### src/rtl/uart_tx_sched_if.sv
// Handshake bundle between the two requesters, the config register and the UART transmitter.
// The slave modport is the scheduler's view; master is the environment driving it.
interface uart_tx_sched_if;
   logic [15:0] A_DATA;
   logic        A_VALID;
   logic        A_READY;
   logic [7:0]  B_DATA;
   logic        B_VALID;
   logic        B_READY;
   logic        CFG_PAR_EN;
   logic        CFG_PAR_TYP;
   logic        TX_BUSY;
   logic [7:0]  TX_P_DATA;
   logic        TX_DATA_VALID;
   logic        TX_PAR_EN;
   logic        TX_PAR_TYP;
   logic        SCHED_BUSY;
   logic        TO_ERR;

   modport slave (
      input  A_DATA, A_VALID, B_DATA, B_VALID, CFG_PAR_EN, CFG_PAR_TYP, TX_BUSY,
      output A_READY, B_READY, TX_P_DATA, TX_DATA_VALID, TX_PAR_EN, TX_PAR_TYP,
             SCHED_BUSY, TO_ERR
   );

   modport master (
      output A_DATA, A_VALID, B_DATA, B_VALID, CFG_PAR_EN, CFG_PAR_TYP, TX_BUSY,
      input  A_READY, B_READY, TX_P_DATA, TX_DATA_VALID, TX_PAR_EN, TX_PAR_TYP,
             SCHED_BUSY, TO_ERR
   );
endinterface

### src/rtl/uart_tx_sched.sv
// Round-robin frame scheduler sharing one UART transmitter between a 2-byte port A and a
// 1-byte port B, with per-transfer parity latching and a Busy-rise watchdog.
module uart_tx_sched #(
   parameter int unsigned BUSY_TIMEOUT = 8
) (
   input  logic           CLK,
   input  logic           RST,
   uart_tx_sched_if.slave bus
);

   typedef enum logic [1:0] {IDLE, ISSUE, WAIT_HI, WAIT_LO} state_t;

   localparam logic [7:0] TO_LAST = 8'(BUSY_TIMEOUT - 1);

   state_t      r_state, w_state_next;
   logic        r_ptr, w_ptr_next;          // 0: A has priority, 1: B has priority
   logic [7:0]  r_hi, w_hi_next;            // upper A byte awaiting its frame
   logic [1:0]  r_cnt, w_cnt_next;
   logic [7:0]  r_to_cnt, w_to_cnt_next;
   logic [7:0]  r_tx_data, w_tx_data_next;
   logic        r_tx_dv, w_tx_dv_next;
   logic        r_par_en, w_par_en_next;
   logic        r_par_typ, w_par_typ_next;
   logic        r_to_err, w_to_err_next;
   logic        w_can_grant, w_grant_a, w_grant_b;

   // RST gates the grant so READY is low while reset is held, not just after it.
   assign w_can_grant = (r_state == IDLE) && !bus.TX_BUSY && !RST;
   assign w_grant_a   = w_can_grant && bus.A_VALID && (!bus.B_VALID || !r_ptr);
   assign w_grant_b   = w_can_grant && bus.B_VALID && (!bus.A_VALID ||  r_ptr);

   always_comb begin
      w_state_next   = r_state;
      w_ptr_next     = r_ptr;
      w_hi_next      = r_hi;
      w_cnt_next     = r_cnt;
      w_to_cnt_next  = r_to_cnt;
      w_tx_data_next = r_tx_data;
      w_par_en_next  = r_par_en;
      w_par_typ_next = r_par_typ;
      w_tx_dv_next   = 1'b0;
      w_to_err_next  = 1'b0;

      case (r_state)
         IDLE: begin
            if (w_grant_a) begin
               w_hi_next      = bus.A_DATA[15:8];
               w_tx_data_next = bus.A_DATA[7:0];
               w_cnt_next     = 2'd2;
               w_ptr_next     = 1'b1;
               w_par_en_next  = bus.CFG_PAR_EN;
               w_par_typ_next = bus.CFG_PAR_TYP;
               w_tx_dv_next   = 1'b1;
               w_state_next   = ISSUE;
            end else if (w_grant_b) begin
               w_hi_next      = 8'h00;
               w_tx_data_next = bus.B_DATA;
               w_cnt_next     = 2'd1;
               w_ptr_next     = 1'b0;
               w_par_en_next  = bus.CFG_PAR_EN;
               w_par_typ_next = bus.CFG_PAR_TYP;
               w_tx_dv_next   = 1'b1;
               w_state_next   = ISSUE;
            end
         end
         ISSUE: begin
            w_to_cnt_next = 8'd0;
            w_state_next  = WAIT_HI;
         end
         WAIT_HI: begin
            if (bus.TX_BUSY) begin
               w_state_next = WAIT_LO;
            end else if (r_to_cnt == TO_LAST) begin
               // Transmitter never started: drop the rest of the transfer.
               w_to_err_next = 1'b1;
               w_cnt_next    = 2'd0;
               w_state_next  = IDLE;
            end else begin
               w_to_cnt_next = r_to_cnt + 8'd1;
            end
         end
         WAIT_LO: begin
            if (!bus.TX_BUSY) begin
               w_cnt_next = r_cnt - 2'd1;
               if (r_cnt == 2'd2) begin
                  w_tx_data_next = r_hi;
                  w_tx_dv_next   = 1'b1;
                  w_state_next   = ISSUE;
               end else begin
                  w_state_next = IDLE;
               end
            end
         end
         default: w_state_next = IDLE;
      endcase
   end

   always_ff @(posedge CLK or posedge RST) begin
      if (RST) begin
         r_state   <= IDLE;
         r_ptr     <= 1'b0;
         r_hi      <= 8'h00;
         r_cnt     <= 2'd0;
         r_to_cnt  <= 8'd0;
         r_tx_data <= 8'h00;
         r_tx_dv   <= 1'b0;
         r_par_en  <= 1'b0;
         r_par_typ <= 1'b0;
         r_to_err  <= 1'b0;
      end else begin
         r_state   <= w_state_next;
         r_ptr     <= w_ptr_next;
         r_hi      <= w_hi_next;
         r_cnt     <= w_cnt_next;
         r_to_cnt  <= w_to_cnt_next;
         r_tx_data <= w_tx_data_next;
         r_tx_dv   <= w_tx_dv_next;
         r_par_en  <= w_par_en_next;
         r_par_typ <= w_par_typ_next;
         r_to_err  <= w_to_err_next;
      end
   end

   assign bus.A_READY       = w_grant_a;
   assign bus.B_READY       = w_grant_b;
   assign bus.TX_P_DATA     = r_tx_data;
   assign bus.TX_DATA_VALID = r_tx_dv;
   assign bus.TX_PAR_EN     = r_par_en;
   assign bus.TX_PAR_TYP    = r_par_typ;
   assign bus.SCHED_BUSY    = (r_state != IDLE);
   assign bus.TO_ERR        = r_to_err;

endmodule

### src/flat_wrapper.sv
// flat-port wrapper written by rule: the top's interface ports become plain ports
module uart_tx_sched_flat 
#(
   parameter int unsigned BUSY_TIMEOUT = 8
)
  (CLK, RST, bus_A_DATA, bus_A_VALID, bus_B_DATA, bus_B_VALID, bus_CFG_PAR_EN, bus_CFG_PAR_TYP, bus_TX_BUSY, bus_A_READY, bus_B_READY, bus_TX_P_DATA, bus_TX_DATA_VALID, bus_TX_PAR_EN, bus_TX_PAR_TYP, bus_SCHED_BUSY, bus_TO_ERR);
  uart_tx_sched_if bus_i ();
  input  logic CLK;
  input  logic RST;
  input wire logic [$bits(bus_i.A_DATA)-1:0] bus_A_DATA;
  input wire logic [$bits(bus_i.A_VALID)-1:0] bus_A_VALID;
  input wire logic [$bits(bus_i.B_DATA)-1:0] bus_B_DATA;
  input wire logic [$bits(bus_i.B_VALID)-1:0] bus_B_VALID;
  input wire logic [$bits(bus_i.CFG_PAR_EN)-1:0] bus_CFG_PAR_EN;
  input wire logic [$bits(bus_i.CFG_PAR_TYP)-1:0] bus_CFG_PAR_TYP;
  input wire logic [$bits(bus_i.TX_BUSY)-1:0] bus_TX_BUSY;
  output wire logic [$bits(bus_i.A_READY)-1:0] bus_A_READY;
  output wire logic [$bits(bus_i.B_READY)-1:0] bus_B_READY;
  output wire logic [$bits(bus_i.TX_P_DATA)-1:0] bus_TX_P_DATA;
  output wire logic [$bits(bus_i.TX_DATA_VALID)-1:0] bus_TX_DATA_VALID;
  output wire logic [$bits(bus_i.TX_PAR_EN)-1:0] bus_TX_PAR_EN;
  output wire logic [$bits(bus_i.TX_PAR_TYP)-1:0] bus_TX_PAR_TYP;
  output wire logic [$bits(bus_i.SCHED_BUSY)-1:0] bus_SCHED_BUSY;
  output wire logic [$bits(bus_i.TO_ERR)-1:0] bus_TO_ERR;
  assign bus_i.A_DATA = bus_A_DATA;
  assign bus_i.A_VALID = bus_A_VALID;
  assign bus_i.B_DATA = bus_B_DATA;
  assign bus_i.B_VALID = bus_B_VALID;
  assign bus_i.CFG_PAR_EN = bus_CFG_PAR_EN;
  assign bus_i.CFG_PAR_TYP = bus_CFG_PAR_TYP;
  assign bus_i.TX_BUSY = bus_TX_BUSY;
  assign bus_A_READY = bus_i.A_READY;
  assign bus_B_READY = bus_i.B_READY;
  assign bus_TX_P_DATA = bus_i.TX_P_DATA;
  assign bus_TX_DATA_VALID = bus_i.TX_DATA_VALID;
  assign bus_TX_PAR_EN = bus_i.TX_PAR_EN;
  assign bus_TX_PAR_TYP = bus_i.TX_PAR_TYP;
  assign bus_SCHED_BUSY = bus_i.SCHED_BUSY;
  assign bus_TO_ERR = bus_i.TO_ERR;
  uart_tx_sched #(.BUSY_TIMEOUT(BUSY_TIMEOUT)) u_core (.CLK(CLK), .RST(RST), .bus(bus_i));
endmodule
### config.mk
export PLATFORM = ihp-sg13g2
export DESIGN_NAME = uart_tx_sched_flat
export DESIGN_NICKNAME = d
export VERILOG_FILES = /design/src/rtl/uart_tx_sched_if.sv /design/src/rtl/uart_tx_sched.sv /design/src/flat_wrapper.sv
export SDC_FILE = /design/constraint.sdc
export NUM_CORES = 1
export LEC_CHECK = 0
export BUFFER_PORTS_ARGS = -buffer_cell sg13g2_buf_2
export CORE_MARGIN = 20
export CORE_UTILIZATION = 57
export DETAILED_ROUTE_END_ITERATION = 16
export PLACE_DENSITY = 0.85
export SETUP_SLACK_MARGIN = 0.05
export SLEW_MARGIN = 25
export SYNTH_ARGS = -nofsm -noshare
export SYNTH_HDL_FRONTEND = slang
export SYNTH_SLANG_ARGS = --single-unit
### constraint.sdc
create_clock -name CLK -period 3 [get_ports CLK]
set_input_delay 0.15 -clock CLK [delete_from_list [all_inputs] [get_ports CLK]]
set_output_delay 0.15 -clock CLK [all_outputs]
set_load 0.005 [all_outputs]
==> results.tsv, run 1 <==
metric	value	unit
status	finished, final reports clean	
drc	0	
antenna_found_initial	0	
yosysMostFrequentCell	dfrbpq_1	
placedCellCount	242	
rsz0062_at_grt	no	
tap_cells	0	
yosysTopAreaCell	dfrbpq_1	
grt_pass1_vias	1603	
worstHoldPathType	input port to register	
slowest_stage	nand3_1	
grt_remaining_overflow	0	
root_buffer	buf_4	
fmax	594.4	MHz
detail-route-antenna-nets	0	
synthTopCellsByArea	dfrbpq_1 (51%), nor2_1 (6.0%), a221oi_1 (5.1%), nand2b_1 (4.6%), o21ai_1 (4.6%)	
yosysUniqueCellTypes	27	
crit_family	buffers and inverters	
slew_headroom	0.8909	
cp.required	2.85	ns
p_leak	108.2	nW
fillers	224	
power_density	398.6	mW/mm²
clock_sinks	33	
irDropWorstVdd	0.002502	V
crit_buf_inv	4	
drive_gt1_frac	0.2209	
placed_area	0.003527	mm²
gp_congestion	0.5324	
synth_area	0.003146	mm²
numCtsBuffers	9	
cts_htree_levels	3	
synth_seq_area_share	0.5139	
ys_ff_latch	33	
crit_chain	nor4_2 > nand3_1 > buf_1 > inv_4 > buf_1 > buf_2	
finalWirelength	6691	µm
num_vias	1604	
grt_max_degree	9	
rrSetupSlack	1.48	ns
core-area	0.005030	mm²
drv_cap	0	
final_cells	258	
finalSetupTns	0	ns
dieArea	0.01306	mm²
syn_area_per_cell	16.56	µm²
fin_crit_sh	0.5608	
drv_fanout	0	
dpl.hpwl	5372	µm
finalSetupViolCount	0	
synth_fp_nets	221	
cp-end-kind	output port	
num_rows	18	
grt_usage	0.07557	
crit_type	register to output port	
synth_top_area_frac	0.5139	
finalWorstPathRequiredPeriod	1.682	ns
crit_path_frequent_cell	buf_1	
clock_skew	0.006880	ns
arrival	1.53	ns
avgViaCountPerCell	6.217	
worst-path-max-fanout	8	
hold_buffers	0	
fin_total_pwr	1.473	mW
ys_warn_count	1	
routedWlPerCell	25.93	µm
drtIter0Drc	135	
maxSlewViolCount	0	
clkTransAtPathRegs	0.04	ns
die_h	114.3	µm
start_kind	register	
io_buffers	45	
post_cts_resized	0	
clock_latency	0.22	ns
postCtsSetupRepairBufs	0	
ios	46	
die_w	114.3	µm
fin_nets	284	
cts_tree	done	
hold_viol	0	
holdWs	0.1064	ns
worst_pin_slew	0.2736	ns
num_antenna_cells	0	
netlist_instances	190	
grt_pass1_wl	10430	µm
synth_common_cells	dfrbpq_1 (33), nor2_1 (26), nand2b_1 (16), o21ai_1 (16), inv_1 (13)	
crit_path_max_incr_delay	0.29	ns
area_delta_synth_final	17.47	%
fin_area	0.003696	mm²
initial_core_util	0.6255	
yosys_most_used_dff	dfrbpq_1	
clk_path_buf_depth	2	
dr.pass1.iters	4	
## layout make-up
type / instances / area, µm² / area share
Clock buffer: 9 / 130.6 / 0.03535
Clock inverter: 7 / 38.10 / 0.01031
Inverter: 14 / 81.65 / 0.02209
Multi-Input combinational cell: 132 / 1290 / 0.3490
Sequential cell: 33 / 1617 / 0.4374
Timing Repair Buffer: 63 / 538.9 / 0.1458
## worst paths after layout
check | cells after the start | from | end
max in group asynchronous | 4 | RST | u_core.bus.TX_P_DATA[5]
min in group asynchronous | 2 | RST | u_core.r_cnt[0]
setup / recovery | 6 | u_core.r_state[0] | bus_A_READY
setup reg to reg | 7 | u_core.r_state[0] | u_core.bus.TX_P_DATA[6]
hold reg to reg | 2 | u_core.r_ptr | u_core.r_ptr
hold / removal | 3 | bus_A_DATA[8] | u_core.r_hi[0]
## tightest hold or removal path, cell delays in order
cell	delay (ns)
buf_2	0.06
a22oi_1	0.06
inv_1	0.03
## per-stage QoR
stage	worst slack (ns)	utilization
after floorplan	1.968	-
after global placement	1.632	0.7013
after detailed placement	1.535	0.7013
after CTS	1.329	0.7348
after global routing	1.213	0.7348
final	1.318	0.7348
## cell families after synthesis
| group | synth area share |
|---|---|
| AND/OR/NAND/NOR | 0.2249 |
| AO/OA/AOI/OAI | 0.1585 |
| flip-flops | 0.5139 |
| buffers and inverters | 0.07613 |
| multiplexers | 0.01730 |
| XOR/XNOR | 0.009228 |
## power breakdown
part	total [mW]	switching [mW]	internal, mW
Clock	0.226	0.109	0.117
Combinational	0.354	0.191	0.164
Sequential	0.893	0.0716	0.822
Total	1.47	0.371	1.10
## cell usage in the layout, fill, tap and decap left out
| cell type | Yosys | final |
|---|---|---|
| buf_2 | 3 | 45 |
| dfrbpq_1 | 33 | 33 |
| nor2_1 | 26 | 26 |
| inv_1 | 13 | 20 |
| buf_1 | 3 | 18 |
| nand2b_1 | 16 | 16 |
| o21ai_1 | 16 | 16 |
| nand2_1 | 11 | 11 |
| a22oi_1 | 11 | 11 |
| a221oi_1 | 11 | 11 |
| buf_4 | 1 | 9 |
| nor2b_1 | 6 | 6 |
| nor3_1 | 6 | 6 |
| nand3_1 | 5 | 5 |
| a21oi_1 | 4 | 4 |
| nor4_1 | 3 | 3 |
| and2_1 | 3 | 3 |
| a21o_1 | 3 | 3 |
| mux2_1 | 3 | 3 |
| nand4_1 | 2 | 2 |
| xor2_1 | 2 | 2 |
| nor4_2 | 1 | 1 |
| nand2b_2 | 1 | 1 |
| inv_4 | 1 | 1 |
| and3_1 | 1 | 1 |
| or2_1 | 1 | 1 |
## flip-flops by register name, summed over array words and instances, names as in the netlist
register,flops
u_core.bus.TX_P_DATA,8
u_core.r_hi,8
u_core.r_to_cnt,8
u_core.r_cnt,2
u_core.r_state,2
u_core.bus.TO_ERR,1
u_core.bus.TX_DATA_VALID,1
u_core.bus.TX_PAR_EN,1
u_core.bus.TX_PAR_TYP,1
u_core.r_ptr,1
## layer usage
metal | track usage | wire length (µm) | vias up
Metal1 | - | - | 820
Metal2 | 0.1941 | 3611 | 736
Metal3 | 0.1175 | 2897 | 48
Metal4 | 0 | 183 | 0
Metal5 | 0 | 0 | -
No activity file was read; power rests on OpenSTA's default activity.
==> run 2: changes to the inputs <==
--- a/config.mk
+++ b/config.mk
@@ -7,9 +7,9 @@
 export LEC_CHECK = 0
 export BUFFER_PORTS_ARGS = -buffer_cell sg13g2_buf_2
 export CORE_MARGIN = 20
-export CORE_UTILIZATION = 57
+export CORE_UTILIZATION = 54
 export DETAILED_ROUTE_END_ITERATION = 16
-export PLACE_DENSITY = 0.85
+export PLACE_DENSITY = 0.81
 export SETUP_SLACK_MARGIN = 0.05
 export SLEW_MARGIN = 25
 export SYNTH_ARGS = -nofsm -noshare
==> constraint.sdc (replaced) <==
create_clock -name CLK -period 1.6 [get_ports CLK]
set_input_delay 0.08 -clock CLK [delete_from_list [all_inputs] [get_ports CLK]]
set_output_delay 0.08 -clock CLK [all_outputs]
set_load 0.005 [all_outputs]
==> run 2 against run 1 <==
First-iteration DRC count down 49%. Critical path depth unchanged. Non-clock buffer count increased by 2. Die area is 3.6% higher. Routed wire length is 9.0% lower. Register-to-register slack lost 1.3 ns. Sequential cell count unchanged. Setup slack worse by 1.1 ns. Clock skew is 0.0025 ns lower.
==> results.tsv, run 2 (synthesis gave the netlist of run 1 again) <==
metric	value	unit	change
status	finished, final reports clean		
crit_chain	nor4_2 > nand3_1 > buf_1 > inv_4 > buf_1 > buf_2		
dieArea	0.01353	mm²	+3.6%
num_rows	19		+1
die_h	116.3	µm	+1.8%
clock_latency	0.22	ns	about the same
crit_family	buffers and inverters		
maxSlewViolCount	0		unchanged
clkTransAtPathRegs	0.04	ns	about the same
fmax	699.6	MHz	
power.net_switching	0.6719	mW	+81%
start_kind	register		
p_clk_frac	0.156		+0.003
crit_type	register to output port		
place_ws	0.1756	ns	-1.360 ns
cts_htree_levels	3		unchanged
holdWs	0.03148	ns	-0.07495 ns
slowest_stage	dfrbpq_1		
crit_buf_inv	4		unchanged
avgViaCountPerCell	5.865		-5.7%
final_util	0.6812		-0.05363
num_antenna_cells	0		unchanged
cp-end-kind	output port		
drv_fanout	0		unchanged
detail-route-antenna-nets	0		unchanged
clk_path_buf_depth	2		unchanged
die_w	116.3	µm	+1.8%
drtIter0Drc	69		-49%
cp.required	1.52	ns	-1.33 ns
grt_pass1_wl	9763	µm	-6.4%
internal_power	2.064	mW	+87%
fin_crit_sh	0.8933		
worst_pin_slew	0.2342	ns	-0.03939 ns
finalWorstPathRequiredPeriod	1.429	ns	
rsz0062_at_grt	no		
hold_depth	3		unchanged
layout_commonest_cell	buf_2		
r2r_cells	8		+1
worstHoldPathType	input port to register		
num_vias	1525		-4.9%
cts_tree	done		
swShare	0.2456		-0.006190
grt_pass1_vias	1601		-0.12%
ios	46		unchanged
routedWlPerCell	23.42	µm	-9.7%
finalSetupTns	0	ns	unchanged
root_buffer	buf_4		
multi_input_area	0.001290	mm²	unchanged
irDropWorstVdd	0.006492	V	+160%
p_leak	128.6	nW	+19%
finalWirelength	6088	µm	-9.0%
slew_headroom	0.9066		+0.01571
mostFrequentLayoutCells	buf_2 (45), dfrbpq_1 (33), nor2_1 (26), inv_1 (20), buf_1 (20)		
drv_cap	0		unchanged
numCtsBuffers	9		unchanged
arrival	1.35	ns	-0.18 ns
antenna_found_initial	0		unchanged
seqPwrFrac	0.611		+0.005
clock_sinks	33		unchanged
crit_path_max_incr_delay	0.24	ns	-0.05 ns
power_density	737.3	mW/mm²	+85%
gp_congestion	0.5363		+0.73%
path_depth	6		unchanged
pwr-share-comb	0.232		-0.009
drive_gt1_frac	0.2192		-0.001699
fillers	275		+23%
grt_usage	0.06504		-0.01053
io_buffers	45		unchanged
dr.pass1.iters	4		unchanged
fin_area	0.003710	mm²	+0.39%
grt_remaining_overflow	0		unchanged
dpl.hpwl	4816	µm	-10%
drc	0		unchanged
worst_slack	0.1707	ns	-1.147 ns
worst-path-max-fanout	8		unchanged
hold_viol	0		unchanged
placed_area	0.003527	mm²	unchanged
tap_cells	0		unchanged
register_area	0.001617	mm²	unchanged
finalSetupViolCount	0		unchanged
grt_max_degree	9		unchanged
core-area	0.005447	mm²	+8.3%
area_delta_synth_final	17.94	%	
clock_skew	0.004368	ns	-0.002512 ns
crit_path_frequent_cell	buf_1		
fin_nets	286		+0.70%
initial_core_util	0.5776		-0.04793
==> run 2: through the flow <==
step                      instances  total power [mW]
after floorplan                 190             2.097
after global placement          242             2.298
after detailed placement        242             2.318
after CTS                       259             2.750
after global routing            260             2.879
final                           260             2.736
==> run 2: worst min-delay path, delay by kind of cell <==
kind / cells / cell delay, ns
AOI/OAI and AO/OA: 1 / 0.06
buffers and inverters: 2 / 0.09
==> run 2: final timing paths <==
kind | start | end | slack, ns
max in group asynchronous | RST | u_core.bus.TX_P_DATA[4] | 1.00
min in group asynchronous | RST | u_core.r_cnt[1] | 0.17
max reg2reg | u_core.r_state[0] | u_core.bus.TX_P_DATA[4] | 0.18
min | bus_A_DATA[12] | u_core.r_hi[4] | 0.03
min reg2reg | u_core.r_ptr | u_core.r_ptr | 0.31
max | u_core.r_state[0] | bus_A_READY | 0.17
==> run 2: per-layer routing <==
metal | global-route usage | vias up | routed length, µm
Metal1 | - | 825 | -
Metal2 | 0.1596 | 678 | 3227
Metal3 | 0.1068 | 22 | 2794
Metal4 | 0 | 0 | 65
Metal5 | 0 | - | 0
==> run 2: power by group through the flow <==
stage | Clock (mW) | Combinational (mW) | Sequential [mW]
2_1_floorplan | 0 | 0.452 | 1.64
3_3_place_gp | 0 | 0.621 | 1.68
3_5_place_dp | 0 | 0.630 | 1.69
4_1_cts | 0.438 | 0.638 | 1.67
5_1_grt | 0.474 | 0.707 | 1.70
6_report | 0.428 | 0.635 | 1.67
==> run 2: layout make-up <==
cell class              instances  share of cell area
clock buffers                   9             0.03521
clock inverters                 7             0.01027
inverters                      14             0.02200
multi-input cells             132              0.3477
flip-flops and latches         33              0.4357
repair buffers                 65              0.1491
==> run 2: what timing repair did <==
| action | 4_1_cts | 5_1_grt |
|---|---|---|
| gates resized for setup | 0 | 0 |
| setup buffers | 1 | 1 |
| pin swaps | 1 | 1 |
| setup endpoints to repair | 1 | 1 |
| hold buffers | 0 | 0 |
==> run 3: changes to the inputs <==
--- a/config.mk
+++ b/config.mk
@@ -6,6 +6,7 @@
 export NUM_CORES = 1
 export LEC_CHECK = 0
 export BUFFER_PORTS_ARGS = -buffer_cell sg13g2_buf_2
+export CAP_MARGIN = 25
 export CORE_MARGIN = 20
 export CORE_UTILIZATION = 54
 export DETAILED_ROUTE_END_ITERATION = 16
==> constraint.sdc (replaced) <==
create_clock -name CLK -period 1.55 [get_ports CLK]
set_input_delay 0.0775 -clock CLK [delete_from_list [all_inputs] [get_ports CLK]]
set_output_delay 0.0775 -clock CLK [all_outputs]
set_load 0.005 [all_outputs]
==> run 3 against run 2 <==
Die area stayed put. First-iteration DRC count is 39% higher. Largest cell class unchanged. Critical endpoint unchanged. Critical path depth stayed put. Routed wire length is 2.8% higher.
==> results.tsv, run 3 (synthesis gave the netlist of run 1 again) <==
metric	value	unit	change
status	finished, final reports clean		
clock_sinks	33		unchanged
drtIter0Drc	96		+39%
fillers	273		-0.73%
clkTransAtPathRegs	0.04	ns	about the same
busiest_layer	Metal2		
finalWorstPathRequiredPeriod	1.373	ns	
fin_crit_sh	0.8859		
die_w	116.3	µm	unchanged
clk_path_buf_depth	2		unchanged
mostFrequentLayoutCells	buf_2 (46), dfrbpq_1 (33), nor2_1 (26), buf_1 (21), inv_1 (20)		
grt_util_metal3	0.1052		-0.001562
use_metal4	0		unchanged
num_antenna_cells	0		unchanged
final_cells	262		+0.77%
p_leak	126.1	nW	-1.9%
hold_viol	0		unchanged
ios	46		unchanged
drive_gt1_frac	0.2214		+0.002143
core-area	0.005447	mm²	unchanged
cts_htree_levels	3		unchanged
maxSlewViolCount	0		unchanged
start_kind	register		
grt_usage	0.06691		+0.001873
finalSetupTns	0	ns	unchanged
crit_type	register to output port		
antenna_found_initial	0		unchanged
layout_commonest_cell	buf_2		
area_delta_synth_final	18.45	%	
fin_area	0.003727	mm²	+0.44%
initial_core_util	0.5776		unchanged
die_h	116.3	µm	unchanged
tap_cells	0		unchanged
root_buffer	buf_4		
finalSetupViolCount	0		unchanged
fmax	728.2	MHz	
finalWirelength	6260	µm	+2.8%
num_rows	19		unchanged
cp-end-kind	output port		
dieArea	0.01353	mm²	unchanged
drv_fanout	0		unchanged
clock_latency	0.22	ns	about the same
grt_pass1_wl	9820	µm	+0.58%
hold_buffers	0		unchanged
cts_tree	done		
drv_cap	0		unchanged
numCtsBuffers	9		unchanged
arrival	1.30	ns	-0.05 ns
rrSetupSlack	0.20	ns	+0.02 ns
fin_total_pwr	2.825	mW	+3.3%
placed_area	0.003542	mm²	+0.41%
rsz0062_at_grt	no		
grt_remaining_overflow	0		unchanged
routedWlPerCell	23.89	µm	+2.0%
dpl.hpwl	4889	µm	+1.5%
worst-path-max-fanout	8		unchanged
cp.required	1.47	ns	-0.05 ns
worstHoldPathType	input port to register		
placedCellCount	244		+0.83%
avgViaCountPerCell	5.989		+2.1%
clock_skew	0.003606	ns	-0.0007619 ns
num_vias	1569		+2.9%
grt_max_degree	9		unchanged
power_density	758.1	mW/mm²	+2.8%
detail-route-antenna-nets	0		unchanged
fin_nets	288		+0.70%
slew_headroom	0.9083		+0.001700
drc	0		unchanged
grt_pass1_vias	1553		-3.0%
dr.pass1.iters	4		unchanged
worst_pin_slew	0.2299	ns	-0.004263 ns
gp_congestion	0.5415		+0.97%
io_buffers	45		unchanged
use_metal2	0.1704		+0.01080
irDropWorstVdd	0.01023	V	+58%
-- run 3: cell count changes in the layout (fill, tap and decap cells not counted) --
| cell | previous run | this run |
|---|---|---|
| buf_1 | 20 | 21 |
| buf_2 | 45 | 46 |
-- run 3: final cells by class --
class,count,area (µm²),area share
clock inverters,7,38.10,0.01022
repair buffers,67,569.7,0.1529
inverters,14,81.65,0.02191
clock buffers,9,130.6,0.03505
flip-flops and latches,33,1617,0.4338
multi-input cells,132,1290,0.3462
-- run 3: path summary, 6_finish.rpt --
kind | depth (start not counted) | endpoint | from
worst min-delay path | 2 | u_core.bus.TO_ERR | bus_TX_BUSY
min in group asynchronous | 2 | u_core.r_cnt[0] | RST
worst max-delay path | 6 | bus_A_READY | u_core.r_state[1]
worst min register to register | 2 | u_core.bus.TX_P_DATA[2] | u_core.bus.TX_P_DATA[2]
worst max register to register | 7 | u_core.bus.TX_P_DATA[3] | u_core.r_state[0]
max in group asynchronous | 4 | u_core.r_hi[0] | RST
-- run 3: metal layers --
layer   wire (µm)  up-vias
Metal1          -      830
Metal2       3338      701
Metal3       2749       36
Metal4        160        2
Metal5         11        -
-- run 3: what timing repair did --
action,4_1_cts,5_1_grt
gates resized for setup,0,1
hold endpoints to repair,0,0
setup buffers,0,2
endpoints found under the setup margin,0,1
-- run 3: critical path: stages (launching register included) --
cell and delay (ns):
dfrbpq_1 0.21, nor4_2 0.21, nand3_1 0.17, buf_2 0.16, inv_4 0.04, buf_1 0.16, buf_2 0.12
-- run 3: power by group --
part	switching, mW	internal (mW)
clock	0.209	0.226
combinational	0.351	0.318
sequential	0.130	1.59
-- run 3: stage by stage --
step | hold slack [ns] | util | worst slack (ns)
after floorplan | 0.1883 | - | 0.5184
after global placement | 0.2520 | 0.6502 | 0.2603
after detailed placement | 0.2559 | 0.6502 | 0.2963
after CTS | 0.01266 | 0.6812 | 0.1146
after global routing | 0.006317 | 0.6842 | 0.04174
final | 0.02813 | 0.6842 | 0.1768
